This run uses the IHP SG13G2 PDK with a modified .lib file. The gates' delay, capacitance and power values were changed, so the results differ from those of the original IHP SG13G2. The other PDK files (.lef, .gds, wire RC) are unchanged.

<file path="config.mk">
export PLATFORM = ihp-sg13g2
export DESIGN_NAME = mips_16_boot_ctrl_flat
export DESIGN_NICKNAME = d
export VERILOG_FILES = /design/src/rtl/mips_16_boot_ctrl_pkg.sv /design/src/rtl/mips_16_boot_ctrl_if.sv /design/src/rtl/mips_16_boot_ctrl.sv /design/src/flat_wrapper.sv
export SDC_FILE = /design/constraint.sdc
export NUM_CORES = 1
export LEC_CHECK = 0
export ABC_AREA = 1
export BUFFER_PORTS_ARGS = -buffer_cell sg13g2_buf_1
export CORE_MARGIN = 20
export CORE_UTILIZATION = 55
export CTS_CLUSTER_DIAMETER = 60
export DETAILED_ROUTE_END_ITERATION = 16
export LIB_FILES = /design/modified/sg13g2_stdcell_typ_1p20V_25C.lib
export PLACE_DENSITY = 0.83
export SYNTH_ARGS = -nofsm -noshare
export SYNTH_HDL_FRONTEND = slang
export SYNTH_SLANG_ARGS = --single-unit
</file>
<file path="constraint.sdc">
create_clock -name clk -period 2.1 [get_ports clk]
set_input_delay 0.105 -clock clk [delete_from_list [all_inputs] [get_ports clk]]
set_output_delay 0.105 -clock clk [all_outputs]
set_load 0.05 [all_outputs]
</file>
<file path="src/rtl/mips_16_boot_ctrl_pkg.sv">
// Shared definitions for the mips_16 boot/debug sequencer: host command codes,
// header field helpers and FSM state encoding.
package mips_16_boot_ctrl_pkg;

  typedef enum logic [3:0] {
    CmdLoadImem = 4'd1,
    CmdLoadDmem = 4'd2,
    CmdRun      = 4'd3,
    CmdHalt     = 4'd4,
    CmdClearRf  = 4'd5
  } boot_cmd_e;

  typedef enum logic [2:0] {
    StIdle,
    StAddr,
    StData,
    StClear,
    StRun
  } boot_state_e;

  localparam int unsigned HdrCmdLsb = 12;
  localparam int unsigned HdrLenW   = 12;

  function automatic logic [3:0] hdr_cmd(input logic [15:0] w);
    return w[15:HdrCmdLsb];
  endfunction

  function automatic logic [HdrLenW-1:0] hdr_len(input logic [15:0] w);
    return w[HdrLenW-1:0];
  endfunction

  function automatic logic cmd_legal(input logic [3:0] c);
    return (c >= CmdLoadImem) && (c <= CmdClearRf);
  endfunction

endpackage

</file>
<file path="src/rtl/mips_16_boot_ctrl_if.sv">
// Host word stream into the boot sequencer: valid/ready handshake with a 16-bit payload.
interface mips_16_boot_ctrl_if;
  logic        valid;
  logic        ready;
  logic [15:0] data;

  modport master (output valid, output data, input ready);
  modport slave  (input valid, input data, output ready);
endinterface

</file>
<file path="src/rtl/mips_16_boot_ctrl.sv">
// Boot/debug sequencer: holds the core in reset, loads IMEM/DMEM, clears the RF
// from a host word stream, and releases the core on RUN until HALT.
module mips_16_boot_ctrl
  import mips_16_boot_ctrl_pkg::*;
#(
  parameter int unsigned PC_WIDTH = 8,
  parameter int unsigned DMEM_AW  = 8,
  parameter int unsigned REG_NUM  = 8
) (
  input  logic                      clk,
  input  logic                      rst,
  mips_16_boot_ctrl_if.slave        host,
  output logic                      core_rst,
  output logic                      imem_write_en,
  output logic [PC_WIDTH-1:0]       imem_write_addr,
  output logic [15:0]               imem_write_data,
  output logic                      mem_sel,
  output logic                      dmem_write_en,
  output logic [15:0]               dmem_addr,
  output logic [15:0]               dmem_write_data,
  output logic                      rf_write_en,
  output logic [2:0]                rf_write_dest,
  output logic                      running,
  output logic                      cmd_err
);

  localparam int unsigned AddrW = (PC_WIDTH > DMEM_AW) ? PC_WIDTH : DMEM_AW;
  localparam int unsigned ClrW  = (REG_NUM > 1) ? $clog2(REG_NUM) : 1;
  localparam logic [AddrW-1:0] ImemMask = AddrW'((64'd1 << PC_WIDTH) - 64'd1);
  localparam logic [AddrW-1:0] DmemMask = AddrW'((64'd1 << DMEM_AW) - 64'd1);
  localparam logic [ClrW-1:0]  ClrLast  = ClrW'(REG_NUM - 1);

  boot_state_e        state_q, state_d;
  logic               dsel_q, dsel_d;
  logic [HdrLenW-1:0] cnt_q, cnt_d;
  logic [AddrW-1:0]   addr_q, addr_d;
  logic [ClrW-1:0]    clr_q, clr_d;
  logic               imem_we_q, imem_we_d;
  logic               dmem_we_q, dmem_we_d;
  logic [AddrW-1:0]   wr_addr_q, wr_addr_d;
  logic [15:0]        wr_data_q, wr_data_d;
  logic               cmd_err_q, cmd_err_d;

  logic             beat;
  logic [3:0]       cmd;
  logic [AddrW-1:0] wrap_mask;

  assign beat      = host.valid & host.ready;
  assign cmd       = hdr_cmd(host.data);
  assign wrap_mask = dsel_q ? DmemMask : ImemMask;

  always_ff @(posedge clk) begin
    if (rst) begin
      state_q <= StIdle;
    end else begin
      state_q <= state_d;
    end
  end

  always_comb begin
    state_d = state_q;
    unique case (state_q)
      StIdle: begin
        if (beat) begin
          case (cmd)
            CmdLoadImem, CmdLoadDmem: state_d = StAddr;
            CmdClearRf:               state_d = StClear;
            CmdRun:                   state_d = StRun;
            default:                  state_d = StIdle;
          endcase
        end
      end
      StAddr:  if (beat) state_d = (cnt_q != '0) ? StData : StIdle;
      StData:  if (beat && cnt_q == HdrLenW'(1)) state_d = StIdle;
      StClear: if (clr_q == ClrLast) state_d = StIdle;
      StRun:   if (beat && cmd == CmdHalt) state_d = StIdle;
      default: state_d = StIdle;
    endcase
  end

  always_comb begin
    core_rst      = 1'b1;
    mem_sel       = 1'b1;
    running       = 1'b0;
    host.ready    = 1'b1;
    rf_write_en   = 1'b0;
    rf_write_dest = '0;
    unique case (state_q)
      StClear: begin
        host.ready    = 1'b0;
        rf_write_en   = 1'b1;
        rf_write_dest = 3'(clr_q);
      end
      StRun: begin
        core_rst = 1'b0;
        mem_sel  = 1'b0;
        running  = 1'b1;
      end
      default: ;
    endcase
  end

  // Datapath: counters plus the registered write port (one cycle behind the beat).
  always_comb begin
    dsel_d    = dsel_q;
    cnt_d     = cnt_q;
    addr_d    = addr_q;
    clr_d     = '0;
    imem_we_d = 1'b0;
    dmem_we_d = 1'b0;
    wr_addr_d = wr_addr_q;
    wr_data_d = wr_data_q;
    cmd_err_d = 1'b0;
    unique case (state_q)
      StIdle: begin
        if (beat) begin
          dsel_d    = (cmd == CmdLoadDmem);
          cnt_d     = hdr_len(host.data);
          cmd_err_d = ~cmd_legal(cmd);
        end
      end
      StAddr: if (beat) addr_d = host.data[AddrW-1:0] & wrap_mask;
      StData: begin
        if (beat) begin
          imem_we_d = ~dsel_q;
          dmem_we_d = dsel_q;
          wr_addr_d = addr_q;
          wr_data_d = host.data;
          addr_d    = (addr_q + AddrW'(1)) & wrap_mask;
          cnt_d     = cnt_q - HdrLenW'(1);
        end
      end
      StClear: clr_d = clr_q + ClrW'(1);
      StRun:   if (beat && cmd != CmdHalt) cmd_err_d = 1'b1;
      default: ;
    endcase
  end

  always_ff @(posedge clk) begin
    if (rst) begin
      dsel_q    <= 1'b0;
      cnt_q     <= '0;
      addr_q    <= '0;
      clr_q     <= '0;
      imem_we_q <= 1'b0;
      dmem_we_q <= 1'b0;
      wr_addr_q <= '0;
      wr_data_q <= '0;
      cmd_err_q <= 1'b0;
    end else begin
      dsel_q    <= dsel_d;
      cnt_q     <= cnt_d;
      addr_q    <= addr_d;
      clr_q     <= clr_d;
      imem_we_q <= imem_we_d;
      dmem_we_q <= dmem_we_d;
      wr_addr_q <= wr_addr_d;
      wr_data_q <= wr_data_d;
      cmd_err_q <= cmd_err_d;
    end
  end

  assign imem_write_en   = imem_we_q;
  assign imem_write_addr = wr_addr_q[PC_WIDTH-1:0];
  assign imem_write_data = wr_data_q;
  assign dmem_write_en   = dmem_we_q;
  assign dmem_addr       = 16'(wr_addr_q[DMEM_AW-1:0]);
  assign dmem_write_data = wr_data_q;
  assign cmd_err         = cmd_err_q;

endmodule
</file>
<file path="src/flat_wrapper.sv">
// flat-port wrapper written by rule: the top's interface ports become plain ports
module mips_16_boot_ctrl_flat import mips_16_boot_ctrl_pkg::*;
#(
  parameter int unsigned PC_WIDTH = 8,
  parameter int unsigned DMEM_AW  = 8,
  parameter int unsigned REG_NUM  = 8
)
  (clk, rst, core_rst, imem_write_en, imem_write_addr, imem_write_data, mem_sel, dmem_write_en, dmem_addr, dmem_write_data, rf_write_en, rf_write_dest, running, cmd_err, host_valid, host_data, host_ready);
  mips_16_boot_ctrl_if host_i ();
  input  logic clk;
  input  logic rst;
  output logic core_rst;
  output logic imem_write_en;
  output logic [PC_WIDTH-1:0] imem_write_addr;
  output logic [15:0] imem_write_data;
  output logic mem_sel;
  output logic dmem_write_en;
  output logic [15:0] dmem_addr;
  output logic [15:0] dmem_write_data;
  output logic rf_write_en;
  output logic [2:0] rf_write_dest;
  output logic running;
  output logic cmd_err;
  input wire logic [$bits(host_i.valid)-1:0] host_valid;
  input wire logic [$bits(host_i.data)-1:0] host_data;
  output wire logic [$bits(host_i.ready)-1:0] host_ready;
  assign host_i.valid = host_valid;
  assign host_i.data = host_data;
  assign host_ready = host_i.ready;
  mips_16_boot_ctrl #(.PC_WIDTH(PC_WIDTH), .DMEM_AW(DMEM_AW), .REG_NUM(REG_NUM)) u_core (.clk(clk), .rst(rst), .host(host_i), .core_rst(core_rst), .imem_write_en(imem_write_en), .imem_write_addr(imem_write_addr), .imem_write_data(imem_write_data), .mem_sel(mem_sel), .dmem_write_en(dmem_write_en), .dmem_addr(dmem_addr), .dmem_write_data(dmem_write_data), .rf_write_en(rf_write_en), .rf_write_dest(rf_write_dest), .running(running), .cmd_err(cmd_err));
endmodule
</file>
<file path="ihp-sg13g2_excerpts/config.mk">
# Some lines of ihp-sg13g2/config.mk
# The design's config.mk overrides what is set with ?=.
export DONT_USE_CELLS += \
sg13g2_lgcp_1 \
sg13g2_sighold \
sg13g2_slgcp_1 \
sg13g2_dfrbp_2
export CORE_MARGIN ?= 17.5
export PLACE_DENSITY ?= 0.65
export MIN_ROUTING_LAYER    ?= Metal2
export MAX_ROUTING_LAYER    ?= Metal5
</file>
<file path="ihp-sg13g2_excerpts/tech.lef">
# Some lines of ihp-sg13g2/lef/sg13g2_tech.lef
LAYER Metal1
  TYPE ROUTING ;
  DIRECTION HORIZONTAL ;
  PITCH 0.42 ;
  WIDTH 0.16 ;
END Metal1
LAYER Metal2
  TYPE ROUTING ;
  DIRECTION VERTICAL ;
  PITCH 0.48 ;
  WIDTH 0.20 ;
END Metal2
LAYER Metal3
  TYPE ROUTING ;
  DIRECTION HORIZONTAL ;
  PITCH 0.42 ;
  WIDTH 0.20 ;
END Metal3
LAYER Metal4
  TYPE ROUTING ;
  DIRECTION VERTICAL ;
  PITCH 0.48 ;
  WIDTH 0.20 ;
END Metal4
LAYER Metal5
  TYPE ROUTING ;
  DIRECTION HORIZONTAL ;
  PITCH 0.42 ;
  WIDTH 0.20 ;
END Metal5
# Some lines of ihp-sg13g2/lef/sg13g2_stdcell.lef
SITE CoreSite
  CLASS CORE ;
  SIZE 0.48 BY 3.78 ;
END CoreSite
</file>
<file path="ihp-sg13g2_excerpts/setRC.tcl">
# Some lines of ihp-sg13g2/setRC.tcl
# kohm/um and pF/um, for estimates until the routed wires are extracted.
set_layer_rc -layer Metal2 -resistance 2.53519E-03 -capacitance 1.69121E-04
set_layer_rc -layer Metal3 -resistance 1.54329E-03 -capacitance 1.82832E-04
set_layer_rc -layer Metal4 -resistance 6.31424E-04 -capacitance 1.66454E-04
set_layer_rc -layer Metal5 -resistance 6.84051E-04 -capacitance 8.57431E-05
set_wire_rc -signal -resistance 2.07259E-03 -capacitance 1.73072E-04
set_wire_rc -clock -resistance 2.48603E-03 -capacitance 1.44812E-04
</file>
<file path="ihp-sg13g2_excerpts/modified/cells.lib">
/* modified .lib (not the original values) */
/* An excerpt, not the whole library; the values are the modified ones that the flow read. Cells:
   for some kinds of gate, the type with the most total area after synthesis (run 1). Some cells of
   the worst setup path after layout (run 1) are included. Some of that path's arcs have their delay
   table, with only the index points near the path's slews and loads. Where several tables fit an
   arc's edges, the slowest sets its delay; tables that set no delay on this path are left out.
   Further tables are examples, with their first few index points only. Other cells, attributes and
   tables are omitted. */
/* /design/modified/sg13g2_stdcell_typ_1p20V_25C.lib (modified) */
library (sg13g2_stdcell_typ_1p20V_25C) {
  delay_model : table_lookup;
  capacitive_load_unit (1,pf);
  leakage_power_unit : "1pW";
  time_unit : "1ns";
  voltage_unit : "1V";
  input_threshold_pct_fall : 50;
  input_threshold_pct_rise : 50;
  nom_voltage : 1.2;
  output_threshold_pct_fall : 50;
  output_threshold_pct_rise : 50;
  slew_lower_threshold_pct_fall : 20;
  slew_lower_threshold_pct_rise : 20;
  slew_upper_threshold_pct_fall : 80;
  slew_upper_threshold_pct_rise : 80;
  power_lut_template (POWER_7x7ds1) {
    variable_1 : input_transition_time;
    variable_2 : total_output_net_capacitance;
  }
  lu_table_template (TIMING_DELAY_7x7ds1) {
    variable_1 : input_net_transition;
    variable_2 : total_output_net_capacitance;
  }
  power_lut_template (passive_POWER_7x1ds1) {
    variable_1 : input_transition_time;
  }
  cell (sg13g2_a21oi_1) {
    area : 9.072;
    cell_leakage_power : 123.635;
    pin (Y) {
      direction : "output";
      function : "!((A1*A2)+B1)";
      timing () {
        related_pin : "B1";
        timing_sense : negative_unate;
        timing_type : combinational;
        when : "(A1 * !A2)";
        cell_fall (TIMING_DELAY_7x7ds1) {
          index_1 ("0.0966, 0.174, 0.3294");
          index_2 ("0.001, 0.0234");
          values ( \
            "0.0352388, 0.0964184", \
            "0.0445139, 0.124015", \
            "0.0564509, 0.165405" \
          );
        }
      }
      internal_power () {
        related_pin : "B1";
        rise_power (POWER_7x7ds1) {
          index_1 ("0.0186, 0.0966, 0.174");
          index_2 ("0.001, 0.0234, 0.039");
          values ( \
            "0.00158744, 0.00190417, 0.00187495", \
            "0.00154536, 0.00172801, 0.00176201", \
            "0.00165437, 0.00167382, 0.00171594" \
          );
        }
      }
    }
    pin (A1) {
      direction : "input";
      capacitance : 0.00328517;
    }
    pin (A2) {
      direction : "input";
      capacitance : 0.00332394;
    }
    pin (B1) {
      direction : "input";
      capacitance : 0.00313734;
    }
  }
  cell (sg13g2_and2_1) {
    area : 9.072;
    cell_leakage_power : 257.331;
    pin (X) {
      direction : "output";
      function : "(A*B)";
      timing () {
        related_pin : "A";
        timing_sense : positive_unate;
        timing_type : combinational;
        cell_rise (TIMING_DELAY_7x7ds1) {
          index_1 ("0.0186, 0.0966, 0.174");
          index_2 ("0.001, 0.0234, 0.039");
          values ( \
            "0.0755791, 0.153993, 0.203815", \
            "0.112275, 0.191799, 0.241534", \
            "0.136357, 0.216822, 0.266815" \
          );
        }
      }
    }
    pin (A) {
      direction : "input";
      capacitance : 0.00343246;
    }
    pin (B) {
      direction : "input";
      capacitance : 0.00342376;
    }
  }
  cell (sg13g2_buf_1) {
    area : 7.2576;
    cell_leakage_power : 123.555;
    pin (X) {
      direction : "output";
      function : "A";
    }
    pin (A) {
      direction : "input";
      capacitance : 0.00289714;
    }
  }
  cell (sg13g2_buf_2) {
    area : 9.072;
    pin (X) {
      direction : "output";
      function : "A";
      timing () {
        related_pin : "A";
        timing_sense : positive_unate;
        timing_type : combinational;
        cell_fall (TIMING_DELAY_7x7ds1) {
          index_1 ("0.0966, 0.174");
          index_2 ("0.001, 0.0468, 0.078, 0.1296");
          values ( \
            "0.13334, 0.219404, 0.26766, 0.346358", \
            "0.166019, 0.254693, 0.303158, 0.381842" \
          );
        }
      }
    }
    pin (A) {
      direction : "input";
      capacitance : 0.00335265;
    }
  }
  cell (sg13g2_dfrbpq_1) {
    area : 48.9888;
    cell_leakage_power : 791.3;
    pin (Q) {
      direction : "output";
      function : "IQ";
      timing () {
        related_pin : "CLK";
        timing_sense : non_unate;
        timing_type : rising_edge;
        cell_fall (TIMING_DELAY_7x7ds1) {
          index_1 ("0.0186, 0.0966, 0.174");
          index_2 ("0.001, 0.0234, 0.039");
          values ( \
            "0.183599, 0.24885, 0.29004", \
            "0.228354, 0.293755, 0.335108", \
            "0.258441, 0.323807, 0.365115" \
          );
        }
      }
    }
    pin (CLK) {
      direction : "input";
      capacitance : 0.00357289;
      internal_power () {
        rise_power (passive_POWER_7x1ds1) {
          index_1 ("0.0186, 0.0966, 0.174");
          values ( \
            "0.00994212, 0.00959445, 0.00961821" \
          );
        }
      }
    }
    pin (D) {
      direction : "input";
      capacitance : 0.00183131;
    }
    pin (RESET_B) {
      direction : "input";
      capacitance : 0.00656179;
    }
    ff (IQ,IQN) {
      clear : "RESET_B'";
      clocked_on : "CLK";
      next_state : "D";
    }
  }
  cell (sg13g2_inv_1) {
    area : 5.4432;
    cell_leakage_power : 103.955;
    pin (Y) {
      direction : "output";
      function : "!(A)";
    }
    pin (A) {
      direction : "input";
      capacitance : 0.00355564;
    }
  }
  cell (sg13g2_inv_2) {
    area : 7.2576;
    pin (Y) {
      direction : "output";
      function : "!(A)";
      timing () {
        related_pin : "A";
        timing_sense : negative_unate;
        timing_type : combinational;
        cell_rise (TIMING_DELAY_7x7ds1) {
          index_1 ("0.0966, 0.174");
          index_2 ("0.001, 0.0468");
          values ( \
            "0.0464556, 0.174868", \
            "0.0570306, 0.220945" \
          );
        }
      }
    }
    pin (A) {
      direction : "input";
      capacitance : 0.00703685;
    }
  }
  cell (sg13g2_nand2_1) {
    area : 7.2576;
    cell_leakage_power : 94.2449;
    pin (Y) {
      direction : "output";
      function : "!(A*B)";
      timing () {
        related_pin : "A";
        timing_sense : negative_unate;
        timing_type : combinational;
        cell_fall (TIMING_DELAY_7x7ds1) {
          index_1 ("0.0966, 0.174");
          index_2 ("0.001, 0.0234, 0.039, 0.0648");
          values ( \
            "0.0550484, 0.172223, 0.239384, 0.349007", \
            "0.0684036, 0.209246, 0.280998, 0.392505" \
          );
        }
      }
    }
    pin (A) {
      direction : "input";
      capacitance : 0.00346312;
    }
    pin (B) {
      direction : "input";
      capacitance : 0.00357374;
    }
  }
  cell (sg13g2_nor2_1) {
    area : 7.2576;
    cell_leakage_power : 158.384;
    pin (Y) {
      direction : "output";
      function : "!(A+B)";
    }
    pin (A) {
      direction : "input";
      capacitance : 0.00416573;
    }
    pin (B) {
      direction : "input";
      capacitance : 0.00399911;
    }
  }
  cell (sg13g2_nor2_2) {
    area : 10.8864;
    pin (Y) {
      direction : "output";
      function : "!(A+B)";
      timing () {
        related_pin : "B";
        timing_sense : negative_unate;
        timing_type : combinational;
        cell_rise (TIMING_DELAY_7x7ds1) {
          index_1 ("0.0966, 0.174");
          index_2 ("0.001, 0.0234");
          values ( \
            "0.0660287, 0.17055", \
            "0.0795469, 0.206865" \
          );
        }
      }
    }
    pin (A) {
      direction : "input";
      capacitance : 0.00795055;
    }
    pin (B) {
      direction : "input";
      capacitance : 0.00767792;
    }
  }
  cell (sg13g2_o21ai_1) {
    area : 9.072;
    cell_leakage_power : 177.296;
    pin (Y) {
      direction : "output";
      function : "!((A1+A2)*B1)";
      timing () {
        related_pin : "A2";
        timing_sense : negative_unate;
        timing_type : combinational;
        cell_rise (TIMING_DELAY_7x7ds1) {
          index_1 ("0.0186, 0.0966");
          index_2 ("0.001, 0.0234");
          values ( \
            "0.0877257, 0.324546", \
            "0.131846, 0.377988" \
          );
        }
      }
      internal_power () {
        related_pin : "B1";
        rise_power (POWER_7x7ds1) {
          index_1 ("0.0186, 0.0966");
          index_2 ("0.001, 0.0234");
          values ( \
            "0.00103568, 0.00134975", \
            "0.000941892, 0.00120541" \
          );
        }
      }
    }
    pin (A1) {
      direction : "input";
      capacitance : 0.00441673;
    }
    pin (A2) {
      direction : "input";
      capacitance : 0.00437619;
    }
    pin (B1) {
      direction : "input";
      capacitance : 0.00420462;
    }
  }
  cell (sg13g2_tiehi) {
    area : 7.2576;
    cell_leakage_power : 75.4859;
    pin (L_HI) {
      direction : "output";
      function : "1";
    }
  }
  cell (sg13g2_xnor2_1) {
    area : 14.5152;
    cell_leakage_power : 202.558;
    pin (Y) {
      direction : "output";
      function : "!(A^B)";
      timing () {
        related_pin : "A";
        timing_sense : non_unate;
        timing_type : combinational;
        cell_rise (TIMING_DELAY_7x7ds1) {
          index_1 ("0.0186, 0.0966, 0.174");
          index_2 ("0.001, 0.0234");
          values ( \
            "0.0467806, 0.160317", \
            "0.0704665, 0.187981", \
            "0.0851806, 0.211876" \
          );
        }
      }
    }
    pin (A) {
      direction : "input";
      capacitance : 0.00539692;
    }
    pin (B) {
      direction : "input";
      capacitance : 0.00488478;
    }
  }
}
</file>
(results with the modified .lib)
# The excerpt's cells in the synthesized netlist (run 1)
synth_cells_by_type:
  columns: ["cell_type", "count", "area_um2"]
  rows:
  - ["dfrbpq_1", 54, 2645.4]
  - ["a21oi_1", 58, 526.2]
  - ["o21ai_1", 39, 353.8]
  - ["buf_1", 44, 319.3]
  - ["nand2_1", 42, 304.8]
  - ["inv_1", 43, 234.1]
  - ["nor2_1", 24, 174.2]
  - ["xnor2_1", 4, 58.1]
  - ["and2_1", 6, 54.4]
  - ["buf_2", 3, 27.2]
  - ["inv_2", 2, 14.5]
  - ["nor2_2", 1, 10.9]
  - ["tiehi", 1, 7.3]
  - ["types not in the excerpt (14)", 64, 655.0]
  - ["total", 385, 5385.1]

# Worst setup path after layout (run 1), arc by arc
# With extracted wires. A load is pins plus wire; the timer also models wire resistance, so a delay can differ from the table's value at that load.
layout_path_start:
  path_type: "register to register"
  launch_clock_arrival_ns: 0.3578
layout_path_arcs:
  columns: ["cell_type", "pins", "edge_in_out", "wire_delay_in_ns", "input_slew_ns", "output_load_pF", "cell_delay_ns", "out_arrival_ns"]
  rows:
  - ["dfrbpq_1", "CLK to Q", "rise to fall", 0.0000, 0.0775, 0.0287, 0.2965, 0.6543]
  - ["nor2_2", "B to Y", "fall to rise", 0.0004, 0.1113, 0.0168, 0.1455, 0.8002]
  - ["nand2_1", "A to Y", "rise to fall", 0.0001, 0.1246, 0.0252, 0.1933, 0.9936]
  - ["inv_2", "A to Y", "fall to rise", 0.0003, 0.1658, 0.0347, 0.1731, 1.1671]
  - ["nand2_1", "A to Y", "rise to fall", 0.0008, 0.1496, 0.0128, 0.1344, 1.3023]
  - ["buf_2", "A to X", "fall to fall", 0.0001, 0.1076, 0.0471, 0.2238, 1.5262]
  - ["buf_2", "A to X", "fall to fall", 0.0009, 0.1121, 0.0382, 0.2098, 1.7369]
  - ["buf_1", "A to X", "fall to fall", 0.0006, 0.0988, 0.0171, 0.1738, 1.9112]
  - ["o21ai_1", "A2 to Y", "fall to rise", 0.0000, 0.0854, 0.0038, 0.1565, 2.0677]
  - ["a21oi_1", "B1 to Y", "rise to fall", 0.0000, 0.1228, 0.0022, 0.0421, 2.1098]
layout_path_end:
  arrival_time_ns: 2.1098
  required_time_ns: 2.3298
  slack_ns: 0.2199

(results with the modified .lib)
==> implementation parameters, run 1 <==
Parameter                              Value

Status
  Result of the run ... complete, no violations

Clocking
  TritonCTS clock tree ... built
  Number of buffers inserted to repair setup after CTS ... 0
  Depth of the CTS H-tree ... 3
  Post-CTS clock slew at the launch and capture registers of the worst setup and hold paths ... 90 ps
  Clock sinks ... 54
  Clock tree buffer depth ... 2
  Root buffer cell ... sg13g2_buf_4
  Clk Latency, worst-skew pair ... 370 ps
  Number of CTS-inserted buffers ... 9

STA
  Worst setup margin ... 219.9 ps
  Headroom to the max-slew limit ... 85.49%
  Final worst path period need ... 1880 ps
  Setup tns final ... 0 ps
  Fraction of the cycle the final worst path needs ... 89.53%
  Number of hold violations in the final report ... 0
  Setup repair after global routing missed its margin ... no
  Clock skew after layout ... 11.67 ps
  Hold_ws ... 19.47 ps
  Total of endpoints with negative setup slack in the final report ... 0
  Total count of max-transition violations in the final report ... 0
  Maximum clock frequency ... 0.5319 GHz
  Transition at the pin with the smallest max-transition slack ... 363.8 ps
  Pins over their fanout limit ... 0

Drt
  Wire length after detailed routing ... 10780 µm
  DRT antenna net count ... 0
  Initial drt markers ... 119
  Vias/cell ... 5.312
  DR DRC count ... 0
  WL per Instance ... 21.13 µm
  Number of iterations in the first detailed-routing pass ... 4
  Total vias in the final route ... 2709

Worst setup path
  Critical-path cell list ... nor2_2, nand2_1, inv_2, nand2_1, buf_2, buf_2, buf_1, o21ai_1, a21oi_1
  CP startpoint kind ... flop
  Arrival time at the worst endpoint ... 2110 ps
  Worst setup path class ... flop to flop
  Slowest cell delay on critical path ... 300 ps
  FF-to-FF path depth ... 9
  Worst path required time ... 2330 ps
  Kind of end point of the critical path ... flop
  Maximum net fanout on the critical path ... 8
  Cell with the largest stage delay on the worst path ... sg13g2_dfrbpq_1

Logic synthesis
  Seq/Total Area, Yosys ... 49.12%
  Most area-consuming cells after synthesis ... sg13g2_dfrbpq_1 (49%), sg13g2_a21oi_1 (9.8%), sg13g2_o21ai_1 (6.6%)
  Yosys warns ... 1
  Most common flop cell mapped by yosys ... sg13g2_dfrbpq_1
  Most frequent cell after synthesis ... sg13g2_a21oi_1
  Mean Syn Cell Area ... 13.99 µm²
  Count of distinct cell types in the synthesized netlist ... 27
  Top cell type's share of synthesized area ... 49.12%
  Largest area contributor in the synthesized netlist ... sg13g2_dfrbpq_1
  Count of mapped cells out of synthesis ... 385
  Synthesized flop and latch total ... 54
  Mapped cell area ... 5385 µm²
  Top cells by instance count after synthesis ... sg13g2_a21oi_1 (58), sg13g2_dfrbpq_1 (54), sg13g2_buf_1 (44)

Floorplanning
  Total I/O pin count ... 86
  Width of the die ... 139.0 µm
  Chip height ... 139.0 µm
  Tap Cells ... 0
  Starting density of the core ... 57.91%
  Area inside the core boundary ... 9299 µm²
  Number of placement rows ... 25
  Die footprint ... 19310 µm²

Pwr
  Switch share ... 28.98%
  Net switching power ... 619.9 µW
  Largest vdd supply drop ... 4.776 mV
  Share of power burned in combinational logic ... 19.1%
  Clock network fraction of design power ... 17.3%
  Leakage power of the design ... 0.2702 µW
  Internal cell power ... 1519 µW
  PD cells ... 335.6 nW/µm²
  Pwr Total ... 2139 µW
  Sequential fraction of design power ... 63.6%

Finish
  Fillers ... 490
  Footprint of the multi-input gates ... 2083 µm²
  Sequential Area ... 2645 µm²
  Final antenna diode count ... 0
  Count of non-filler cells in the finished layout ... 510
  Share of final-layout standard cells stronger than drive strength 1 ... 3.725%
  Post-layout net count ... 529
  Area added between synthesis and finish ... 18.36%

Hold path
  Worst min path class ... input port to flop
  Worst Hold Depth ... 3

Placement
  Dpl ws ... 204.0 ps
  Placed instance count ... 496
  Number of I/O port buffers ... 77
  Detail Placement HPWL ... 8973 µm
  Routability-driven placement congestion ratio ... 0.5455

Global routing
  Antenna violations before repair ... 0
  Vias in the first global route ... 2663
  Largest net degree at the start of global routing ... 9
  GRT Total Usage ... 7.542%
  Global-route wire length before repair ... 16640 µm
  GRT overflow ... 0

Run
  Number of violations of the max-capacitance limit ... 0
## worst paths after layout
check | slack [ps] | to | start
min reg2reg | 360 | u_core.cnt_q[11]$_SDFFE_PP0P_ | u_core.cnt_q[11]$_SDFFE_PP0P_
max reg2reg | 220 | u_core.dmem_write_data[5]$_SDFFE_PP0P_ | u_core.state_q[0]$_SDFFE_PP0P_
min | 20 | u_core.cnt_q[0]$_SDFFE_PP0P_ | host_data[0]
max | 220 | u_core.dmem_write_data[5]$_SDFFE_PP0P_ | u_core.state_q[0]$_SDFFE_PP0P_
## routing by layer
layer | vias to the layer above | wire length (µm) | track usage [%]
Metal1 | 1455 | - | -
Metal2 | 1189 | 5563 | 18.93
Metal3 | 65 | 4914 | 12.05
Metal4 | 0 | 300 | 0.02405
Metal5 | - | 0 | 0
## critical path, delay by kind of cell, from the launching register on
| kind | cells | cell delay [ps] |
|---|---|---|
| buffers and inverters | 4 | 770 |
| flip-flops | 1 | 300 |
| AND/OR/NAND/NOR | 3 | 470 |
| AO/OA/AOI/OAI | 2 | 200 |
## power by group through the flow
stage          registers (µW)  logic (µW)  clock network (µW)
6_report                 1360         408                 370
5_1_grt                  1370         443                 416
4_1_cts                  1360         404                 384
3_5_place_dp             1390         401                   0
3_3_place_gp             1390         392                   0
2_1_floorplan            1430         269                   0
## timing repair
| action | CTS | global route |
|---|---|---|
| setup endpoints to repair | 0 | 1 |
| gates resized for setup | 0 | 1 |
| endpoints found under the hold margin | 3 | 1 |
| hold buffers | 2 | 1 |
## registers in the layout, summed over array words and instances (netlist names)
signal,count
u_core.dsel_q,1
u_core.imem_write_addr,8
u_core.dmem_write_data,16
u_core.dmem_write_en,1
u_core.addr_q,8
u_core.cnt_q,12
u_core.state_q,3
u_core.clr_q,3
u_core.imem_write_en,1
u_core.cmd_err,1
## metrics by stage
| step | area, µm² | utilization, % |
|---|---|---|
| 4_1_cts | 6356 | 68.35 |
| 6_report | 6374 | 68.55 |
| 5_1_grt | 6374 | 68.55 |
| 2_1_floorplan | 5821 | - |
| 3_5_place_dp | 6182 | 66.48 |
| 3_3_place_gp | 6182 | 66.48 |
## layout make-up
class	instances	share of cell area, %
flip-flops and latches	54	41.50
multi-input cells	233	32.68
repair buffers	102	12.13
tie cells	62	7.059
inverters	48	4.412
clock buffers	9	2.050
clock inverters	2	0.1708
## cell usage in the layout, fill, tap and decap left out, drive strengths merged, types with 8 or more instances in the layout
master	Yosys	layout
nand3	19	19
buf	48	108
a21oi	58	58
inv	48	50
o21ai	39	39
nand2	42	42
nand2b	10	10
tielo	1	8
dfrbpq	54	54
tiehi	1	54
nor2	25	25
## logic make-up (layout without fill, tap and decap cells)
group                     count (synthesis)  after routing  share of synthesized area, %
AOI/OAI and AO/OA                       106            106                         18.53
xor gates and xnor gates                  6              6                         1.617
buffers and inverters                    96            161                         11.93
DFF                                      54             54                         49.12
other                                     2             62                        0.2695
and+or+nand+nor                         121            121                         18.53
Power figures use the tool's default switching activity.
==> run 2: changes to the inputs <==
--- a/config.mk
+++ b/config.mk
@@ -5,7 +5,6 @@
 export SDC_FILE = /design/constraint.sdc
 export NUM_CORES = 1
 export LEC_CHECK = 0
-export ABC_AREA = 1
 export BUFFER_PORTS_ARGS = -buffer_cell sg13g2_buf_1
 export CORE_MARGIN = 20
 export CORE_UTILIZATION = 55
(results with the modified .lib)
==> run 2 against run 1 <==
  * Die area up 1.7%
  * Sequential power about the same
  * Via count up 3.2%
  * Critical path type is now flop to primary output
  * Global-route usage up 0.19 points
  * Setup slack worse by 94 ps
  * Synthesized area up 2.4%
  * Maximum frequency down 4.7%
  * Final cell count up 1.6%
  * Critical path depth down 4
  * First-iteration DRC count up 58%
  * Clock skew up 1.2 ps
==> implementation parameters, run 2 <==
Parameter                              Value

Logic synthesis
  Seq/Total Area, Yosys ... 47.96% (was 49.12%)
  Largest area contributor in the synthesized netlist ... sg13g2_dfrbpq_1 (unchanged)
  Most common flop cell mapped by yosys ... sg13g2_dfrbpq_1 (unchanged)
  Count of mapped cells out of synthesis ... 380 (was 385)
  Count of distinct cell types in the synthesized netlist ... 33 (was 27)
  Top cells by instance count after synthesis ... sg13g2_nand2_1 (62), sg13g2_dfrbpq_1 (54), sg13g2_a21oi_1 (50) (was sg13g2_a21oi_1 (58), sg13g2_dfrbpq_1 (54), sg13g2_buf_1 (44))
  Most frequent cell after synthesis ... sg13g2_nand2_1 (was sg13g2_a21oi_1)
  Most area-consuming cells after synthesis ... sg13g2_dfrbpq_1 (48%), sg13g2_a21oi_1 (8.2%), sg13g2_nand2_1 (8.2%) (was sg13g2_dfrbpq_1 (49%), sg13g2_a21oi_1 (9.8%), sg13g2_o21ai_1 (6.6%))
  Mean Syn Cell Area ... 14.52 µm² (was 13.99 µm²)
  Synthesized flop and latch total ... 54 (unchanged)
  Yosys warns ... 1 (unchanged)
  Mapped cell area ... 5516 µm² (was 5385 µm²)
  Top cell type's share of synthesized area ... 47.96% (was 49.12%)

Floorplanning
  Chip height ... 140.1 µm (was 139.0 µm)
  Die footprint ... 19640 µm² (was 19310 µm²)
  Tap Cells ... 0 (unchanged)
  Width of the die ... 140.1 µm (was 139.0 µm)
  Total I/O pin count ... 86 (unchanged)
  Number of placement rows ... 25 (unchanged)
  Area inside the core boundary ... 9435 µm² (was 9299 µm²)
  Starting density of the core ... 58.46% (was 57.91%)

Finish
  Number of flip-flops under the largest register name ... 16 (unchanged)
  Commonest non-fill, non-tap cells in the layout ... sg13g2_buf_1 (105), sg13g2_nand2_1 (62), sg13g2_dfrbpq_1 (54), sg13g2_tiehi (54), sg13g2_a21oi_1 (50) (was sg13g2_buf_1 (96), sg13g2_a21oi_1 (58), sg13g2_dfrbpq_1 (54), sg13g2_tiehi (54), sg13g2_inv_1 (45))
  Share of final-layout standard cells stronger than drive strength 1 ... 3.668% (was 3.725%)
  Commonest non-fill, non-tap cell in the layout ... sg13g2_buf_1 (unchanged)
  Post-layout net count ... 537 (was 529)
  Area added between synthesis and finish ... 20.46% (was 18.36%)
  Count of non-filler cells in the finished layout ... 518 (was 510)
  Final antenna diode count ... 0 (unchanged)
  Design Area, Final ... 6644 µm² (was 6374 µm²)

Worst setup path
  Worst Setup SP ... u_core.state_q[1]$_SDFFE_PP0P_ (was u_core.state_q[0]$_SDFFE_PP0P_)
  Arrival time at the worst endpoint ... 1870 ps (was 2110 ps)
  Kind of end point of the critical path ... primary output (was flop)
  Maximum net fanout on the critical path ... 7 (was 8)
  Reg-to-reg startpoint ... u_core.state_q[2]$_SDFFE_PP0P_ (was u_core.state_q[0]$_SDFFE_PP0P_)
  Critical register-to-register path endpoint ... u_core.addr_q[6]$_SDFFE_PP0P_ (was u_core.dmem_write_data[5]$_SDFFE_PP0P_)
  Worst path required time ... 2000 ps (was 2330 ps)
  FF-to-FF path depth ... 7 (was 9)
  Worst setup path class ... flop to primary output (was flop to flop)
  End point of the critical path ... rf_write_dest[1] (was u_core.dmem_write_data[5]$_SDFFE_PP0P_)
  Internal reg-to-reg setup slack ... 340 ps (was 220 ps)
  CP startpoint kind ... flop (unchanged)

STA
  Total of endpoints with negative setup slack in the final report ... 0 (unchanged)
  Final worst path period need ... 1974 ps (was 1880 ps)
  Headroom to the max-slew limit ... 84.56% (was 85.49%)
  Number of hold violations in the final report ... 0 (unchanged)
  Pins over their fanout limit ... 0 (unchanged)
  Total count of max-transition violations in the final report ... 0 (unchanged)
  Clock skew after layout ... 12.92 ps (was 11.67 ps)
  Hold_ws ... 14.98 ps (was 19.47 ps)
  Maximum clock frequency ... 0.5066 GHz (was 0.5319 GHz)
  Setup repair after global routing missed its margin ... no (unchanged)
  Transition at the pin with the smallest max-transition slack ... 387.1 ps (was 363.8 ps)
  Setup tns final ... 0 ps (unchanged)
  Fraction of the cycle the final worst path needs ... 93.99% (was 89.53%)

Drt
  Initial drt markers ... 188 (was 119)
  Vias/cell ... 5.398 (was 5.312)
  WL per Instance ... 21.50 µm (was 21.13 µm)
  Number of iterations in the first detailed-routing pass ... 4 (unchanged)
  Wire length after detailed routing ... 11140 µm (was 10780 µm)
  Total vias in the final route ... 2796 (was 2709)
  DR DRC count ... 0 (unchanged)
  DRT antenna net count ... 0 (unchanged)

Global routing
  Busiest metal layer after global routing ... Metal2 (unchanged)
  Vias in the first global route ... 2795 (was 2663)
  GRT overflow ... 0 (unchanged)
  Global-route wire length before repair ... 17320 µm (was 16640 µm)
  Global-route track usage on Metal3 ... 10.94% (was 12.05%)
  Largest net degree at the start of global routing ... 9 (unchanged)
  Antenna violations before repair ... 0 (unchanged)
  Metal2 usage ... 21.20% (was 18.93%)
  Metal4 track demand over resource ... 0.1194% (was 0.02405%)
  GRT Total Usage ... 7.733% (was 7.542%)

Clocking
  Depth of the CTS H-tree ... 3 (unchanged)
  TritonCTS clock tree ... built (unchanged)
  Post-CTS clock slew at the launch and capture registers of the worst setup and hold paths ... 90 ps (about the same)
  Root buffer cell ... sg13g2_buf_4 (unchanged)
  Number of CTS-inserted buffers ... 9 (unchanged)
  Clock sinks ... 54 (unchanged)
  Clock tree buffer depth ... 2 (unchanged)
  Clk Latency, worst-skew pair ... 370 ps (about the same)

Run
  Number of violations of the max-capacitance limit ... 0 (unchanged)

Hold path
  Worst min path class ... input port to flop (unchanged)
  Worst Hold Depth ... 3 (unchanged)

Pwr
  Largest vdd supply drop ... 2.962 mV (was 4.776 mV)
  PD cells ... 341.6 nW/µm² (was 335.6 nW/µm²)
  Leakage power of the design ... 0.2651 µW (was 0.2702 µW)

Status
  Result of the run ... complete, no violations (unchanged)

Placement
  Routability-driven placement congestion ratio ... 0.5118 (was 0.5455)
  Placed instance count ... 496 (unchanged)
  Detail Placement HPWL ... 8836 µm (was 8973 µm)
  Placed inst area ... 6318 µm² (was 6182 µm²)
  Number of I/O port buffers ... 77 (unchanged)
run 2: cell count changes in the layout (fill, tap and decap cells not counted), sizes merged, moves of 4 or more:
cell / change
a21oi: -8
o21ai: -17
dlygate4sd3: +8
buf: +8
a22oi: +4
nor2: -8
nand3: -9
inv: -33
and2: +11
nor3: +17
nand2: +23
run 2: logic make-up after synthesis:
family | after synthesis | share of synthesized area [%]
AND/OR/NAND/NOR | 169 | 26.78
AO/OA/AOI/OAI | 84 | 14.60
buffers and inverters | 66 | 8.948
flip-flops | 54 | 47.96
XOR/XNOR | 3 | 0.7895
multiplexers | 2 | 0.6579
other | 2 | 0.2632
run 2: stage by stage:
stage	power, µW	worst slack, ps	utilization, %
after global routing	2362	2.717	70.42
after detailed placement	1913	413.6	66.96
final	2270	126.2	70.42
after floorplan	1802	109.3	-
after global placement	1904	507.8	66.96
after CTS	2275	8.656	70.37
run 2: routing by layer:
| metal | routed length [µm] | up-vias |
|---|---|---|
| Metal2 | 6292 | 1226 |
| Metal5 | 0 | - |
| Metal3 | 4483 | 59 |
| Metal4 | 361 | 0 |
| Metal1 | - | 1511 |
run 2: worst min-delay path by stage:
stage                                               to  slack [ps]     startpoint
6_report        u_core.dmem_write_data[0]$_SDFFE_PP0P_          10   host_data[0]
2_1_floorplan                u_core.cmd_err$_SDFF_PP0_         200     host_valid
5_1_grt         u_core.dmem_write_data[0]$_SDFFE_PP0P_           2   host_data[0]
4_1_cts        u_core.dmem_write_data[12]$_SDFFE_PP0P_           2  host_data[12]
3_3_place_gp    u_core.dmem_write_data[5]$_SDFFE_PP0P_         320   host_data[5]
3_5_place_dp    u_core.dmem_write_data[5]$_SDFFE_PP0P_         330   host_data[5]
run 2: power breakdown:
group | switching, µW | total, µW | internal [µW]
Combinational | 385 | 514 | 129
Sequential | 53.8 | 1390 | 1330
Clock | 257 | 370 | 112
run 2: final cells by class:
class / instances / area, µm²
Tie cell: 62 / 450.0
Inverter: 15 / 81.65
Clock buffer: 9 / 130.6
Timing Repair Buffer: 118 / 959.8
Sequential cell: 54 / 2645
Fill cell: 479 / 2791
Multi-Input combinational cell: 258 / 2366
Clock inverter: 2 / 10.89
run 2: timing repair:
item | CTS | global route
setup buffers | 0 | 0
gates resized for setup | 0 | 2
hold buffers | 11 | 0
endpoints found under the setup margin | 0 | 4
hold endpoints to repair | 12 | 0
run 2: worst max-delay path, cell delays in order, from the launching register on:
cell	delay, ps
sg13g2_dfrbpq_1	340
sg13g2_buf_1	270
sg13g2_nand2_1	220
sg13g2_inv_1	230
sg13g2_and2_1	150
sg13g2_buf_1	290
==> run 3: changes to the inputs <==
--- a/config.mk
+++ b/config.mk
@@ -8,10 +8,13 @@
 export BUFFER_PORTS_ARGS = -buffer_cell sg13g2_buf_1
 export CORE_MARGIN = 20
 export CORE_UTILIZATION = 55
+export CTS_BUF_LIST = sg13g2_buf_4
 export CTS_CLUSTER_DIAMETER = 60
 export DETAILED_ROUTE_END_ITERATION = 16
+export HOLD_SLACK_MARGIN = 0.12
 export LIB_FILES = /design/modified/sg13g2_stdcell_typ_1p20V_25C.lib
 export PLACE_DENSITY = 0.83
+export SETUP_SLACK_MARGIN = 0.4
 export SYNTH_ARGS = -nofsm -noshare
 export SYNTH_HDL_FRONTEND = slang
 export SYNTH_SLANG_ARGS = --single-unit
(results with the modified .lib)
==> run 3 against run 2 <==
  * Clock skew decreased by 2.0 ps
  * Total power grew 1.4%
  * Hold slack gained 110 ps
  * Sequential share of layout area is 1.1 points lower
  * Register-to-register slack gained 170 ps
  * First-iteration DRC count rose by 5.9%
  * Final cell count up 2.7%
  * Via count rose by 6.6%
  * Non-clock buffer count up 14
  * Global-route usage is 0.75 points higher
  * Die area is the same
  * Sequential power about the same
  * Critical path type is now flop to flop
  * Critical endpoint is now u_core.addr_q[7]$_SDFFE_PP0P_
  * Largest power group unchanged
==> implementation parameters, run 3 (synthesis results as in run 2) <==
Parameter                              Value

Pwr
  Leakage power of the design ... 0.2597 µW (was 0.2651 µW)
  Clock network fraction of design power ... 15.7% (was 16.3%)
  Net switching power ... 707.4 µW (was 695.6 µW)
  Largest vdd supply drop ... 5.611 mV (was 2.962 mV)
  Sequential fraction of design power ... 60.4% (was 61.1%)
  Share of power burned in combinational logic ... 23.9% (was 22.6%)
  Internal cell power ... 1595 µW (was 1574 µW)
  Switch share ... 30.72% (was 30.64%)
  PD cells ... 336.0 nW/µm² (was 341.6 nW/µm²)

Floorplanning
  Width of the die ... 140.1 µm (unchanged)
  Number of placement rows ... 25 (unchanged)
  Starting density of the core ... 58.46% (unchanged)
  Tap Cells ... 0 (unchanged)
  Chip height ... 140.1 µm (unchanged)
  Total I/O pin count ... 86 (unchanged)
  Die footprint ... 19640 µm² (unchanged)
  Area inside the core boundary ... 9435 µm² (unchanged)

STA
  Total count of max-transition violations in the final report ... 0 (unchanged)
  Transition at the pin with the smallest max-transition slack ... 327.7 ps (was 387.1 ps)
  Hold_ws ... 129.3 ps (was 14.98 ps)
  Setup tns final ... 0 ps (unchanged)
  Headroom to the max-slew limit ... 86.93% (was 84.56%)
  Fraction of the cycle the final worst path needs ... 75.74% (was 93.99%)
  Total of endpoints with negative setup slack in the final report ... 0 (unchanged)
  Pins over their fanout limit ... 0 (unchanged)
  Maximum clock frequency ... 0.6287 GHz (was 0.5066 GHz)
  Clock skew after layout ... 10.95 ps (was 12.92 ps)
  Final worst path period need ... 1590 ps (was 1974 ps)
  Number of hold violations in the final report ... 0 (unchanged)
  Setup repair after global routing missed its margin ... yes (was no)

Global routing
  Antenna violations before repair ... 0 (unchanged)
  Vias in the first global route ... 2985 (was 2795)
  GRT overflow ... 0 (unchanged)
  Global-route wire length before repair ... 18810 µm (was 17320 µm)
  Largest net degree at the start of global routing ... 9 (unchanged)
  GRT Total Usage ... 8.480% (was 7.733%)

Finish
  Area added between synthesis and finish ... 24.24% (was 20.46%)
  Commonest non-fill, non-tap cell in the layout ... sg13g2_buf_1 (unchanged)
  Final antenna diode count ... 0 (unchanged)
  Number of flip-flops under the largest register name ... 16 (unchanged)
  Post-layout net count ... 551 (was 537)
  Count of non-filler cells in the finished layout ... 532 (was 518)
  Share of final-layout standard cells stronger than drive strength 1 ... 7.143% (was 3.668%)
  Commonest non-fill, non-tap cells in the layout ... sg13g2_buf_1 (101), sg13g2_nand2_1 (61), sg13g2_tiehi (54) (was sg13g2_buf_1 (105), sg13g2_nand2_1 (62), sg13g2_dfrbpq_1 (54), sg13g2_tiehi (54), sg13g2_a21oi_1 (50))

Hold path
  Worst min path class ... input port to flop (unchanged)

Run
  Number of violations of the max-capacitance limit ... 0 (unchanged)

Placement
  Number of I/O port buffers ... 77 (unchanged)
  Placed instance count ... 493 (was 496)
  Detail Placement HPWL ... 9542 µm (was 8836 µm)
  Routability-driven placement congestion ratio ... 0.5288 (was 0.5118)

Clocking
  Number of CTS-inserted buffers ... 9 (unchanged)
  Clk Latency, worst-skew pair ... 360 ps (was 370 ps)
  Clock sinks ... 54 (unchanged)
  Clock tree buffer depth ... 2 (unchanged)
  Post-CTS clock slew at the launch and capture registers of the worst setup and hold paths ... 80 ps (was 90 ps)
  Depth of the CTS H-tree ... 3 (unchanged)
  Root buffer cell ... sg13g2_buf_4 (unchanged)
  TritonCTS clock tree ... built (unchanged)

Drt
  DR DRC count ... 0 (unchanged)
  DRT antenna net count ... 0 (unchanged)
  WL per Instance ... 22.76 µm (was 21.50 µm)
  Number of iterations in the first detailed-routing pass ... 4 (unchanged)
  Vias/cell ... 5.602 (was 5.398)
  Total vias in the final route ... 2980 (was 2796)
  Initial drt markers ... 199 (was 188)
  Wire length after detailed routing ... 12110 µm (was 11140 µm)

Worst setup path
  Worst setup path class ... flop to flop (was flop to primary output)
  Kind of end point of the critical path ... flop (was primary output)
  CP startpoint kind ... flop (unchanged)
  Arrival time at the worst endpoint ... 1780 ps (was 1870 ps)
  Maximum net fanout on the critical path ... 7 (unchanged)
  Worst path required time ... 2290 ps (was 2000 ps)

Status
  Result of the run ... complete, no violations (unchanged)
run 3: cell count changes in the layout (fill, tap and decap cells not counted), sizes merged:
cell,delta
buf,+8
dlygate4sd3,+6
run 3: worst paths after layout:
| path | startpoint | end | slack (ps) | depth (start not counted) |
|---|---|---|---|---|
| setup / recovery | u_core.state_q[1]$_SDFFE_PP0P_ | u_core.addr_q[7]$_SDFFE_PP0P_ | 510 | 6 |
| hold / removal | rst | u_core.state_q[1]$_SDFFE_PP0P_ | 130 | 3 |
| setup reg to reg | u_core.state_q[1]$_SDFFE_PP0P_ | u_core.addr_q[7]$_SDFFE_PP0P_ | 510 | 6 |
| hold reg to reg | u_core.imem_write_addr[7]$_SDFFE_PP0P_ | u_core.imem_write_addr[7]$_SDFFE_PP0P_ | 360 | 2 |
run 3: per-layer routing:
layer,wire (µm),global-route usage [%],up-vias
Metal1,-,-,1540
Metal4,812,0.6445,2
Metal3,4956,12.31,112
Metal5,17,0,-
Metal2,6323,22.32,1326
run 3: cell type report:
type	instances	area, µm²
tie cells	62	450.0
fillers	446	2582
multi-input cells	258	2379
flip-flops and latches	54	2651
repair buffers	132	1149
clock inverters	2	10.89
clock buffers	9	130.6
inverters	15	83.46
run 3: stage by stage:
stage	setup slack (ps)	power, µW	area (µm²)	util [%]
after global routing	373.6	2408	6853	72.63
final	509.5	2303	6853	72.63
after detailed placement	396.8	1919	6300	66.77
after global placement	432.8	1906	6300	66.77
after floorplan	494.8	1803	5957	-
after CTS	413.1	2290	6750	71.54
run 3: power by group through the flow:
stage	logic (µW)	registers [µW]	clock network, µW
3_5_place_dp	500	1420	0
2_1_floorplan	361	1440	0
4_1_cts	520	1390	379
5_1_grt	597	1390	417
3_3_place_gp	491	1420	0
6_report	549	1390	363
run 3: worst max-delay path, stage by stage, from the launching register on:
cell	delay [ps]
sg13g2_dfrbpq_2	290
sg13g2_buf_2	200
sg13g2_xor2_1	170
sg13g2_and2_1	230
sg13g2_buf_1	280
sg13g2_nand2b_1	100
sg13g2_a221oi_1	140
run 3: what timing repair did:
action                                 in CTS  in global routing
gates cloned                                0                  0
hold buffers                               17                  0
pin swaps                                   0                  2
setup endpoints to repair                  13                 43
endpoints found under the hold margin      25                  0
setup buffers                               1                 10
resized for setup                          12                 10
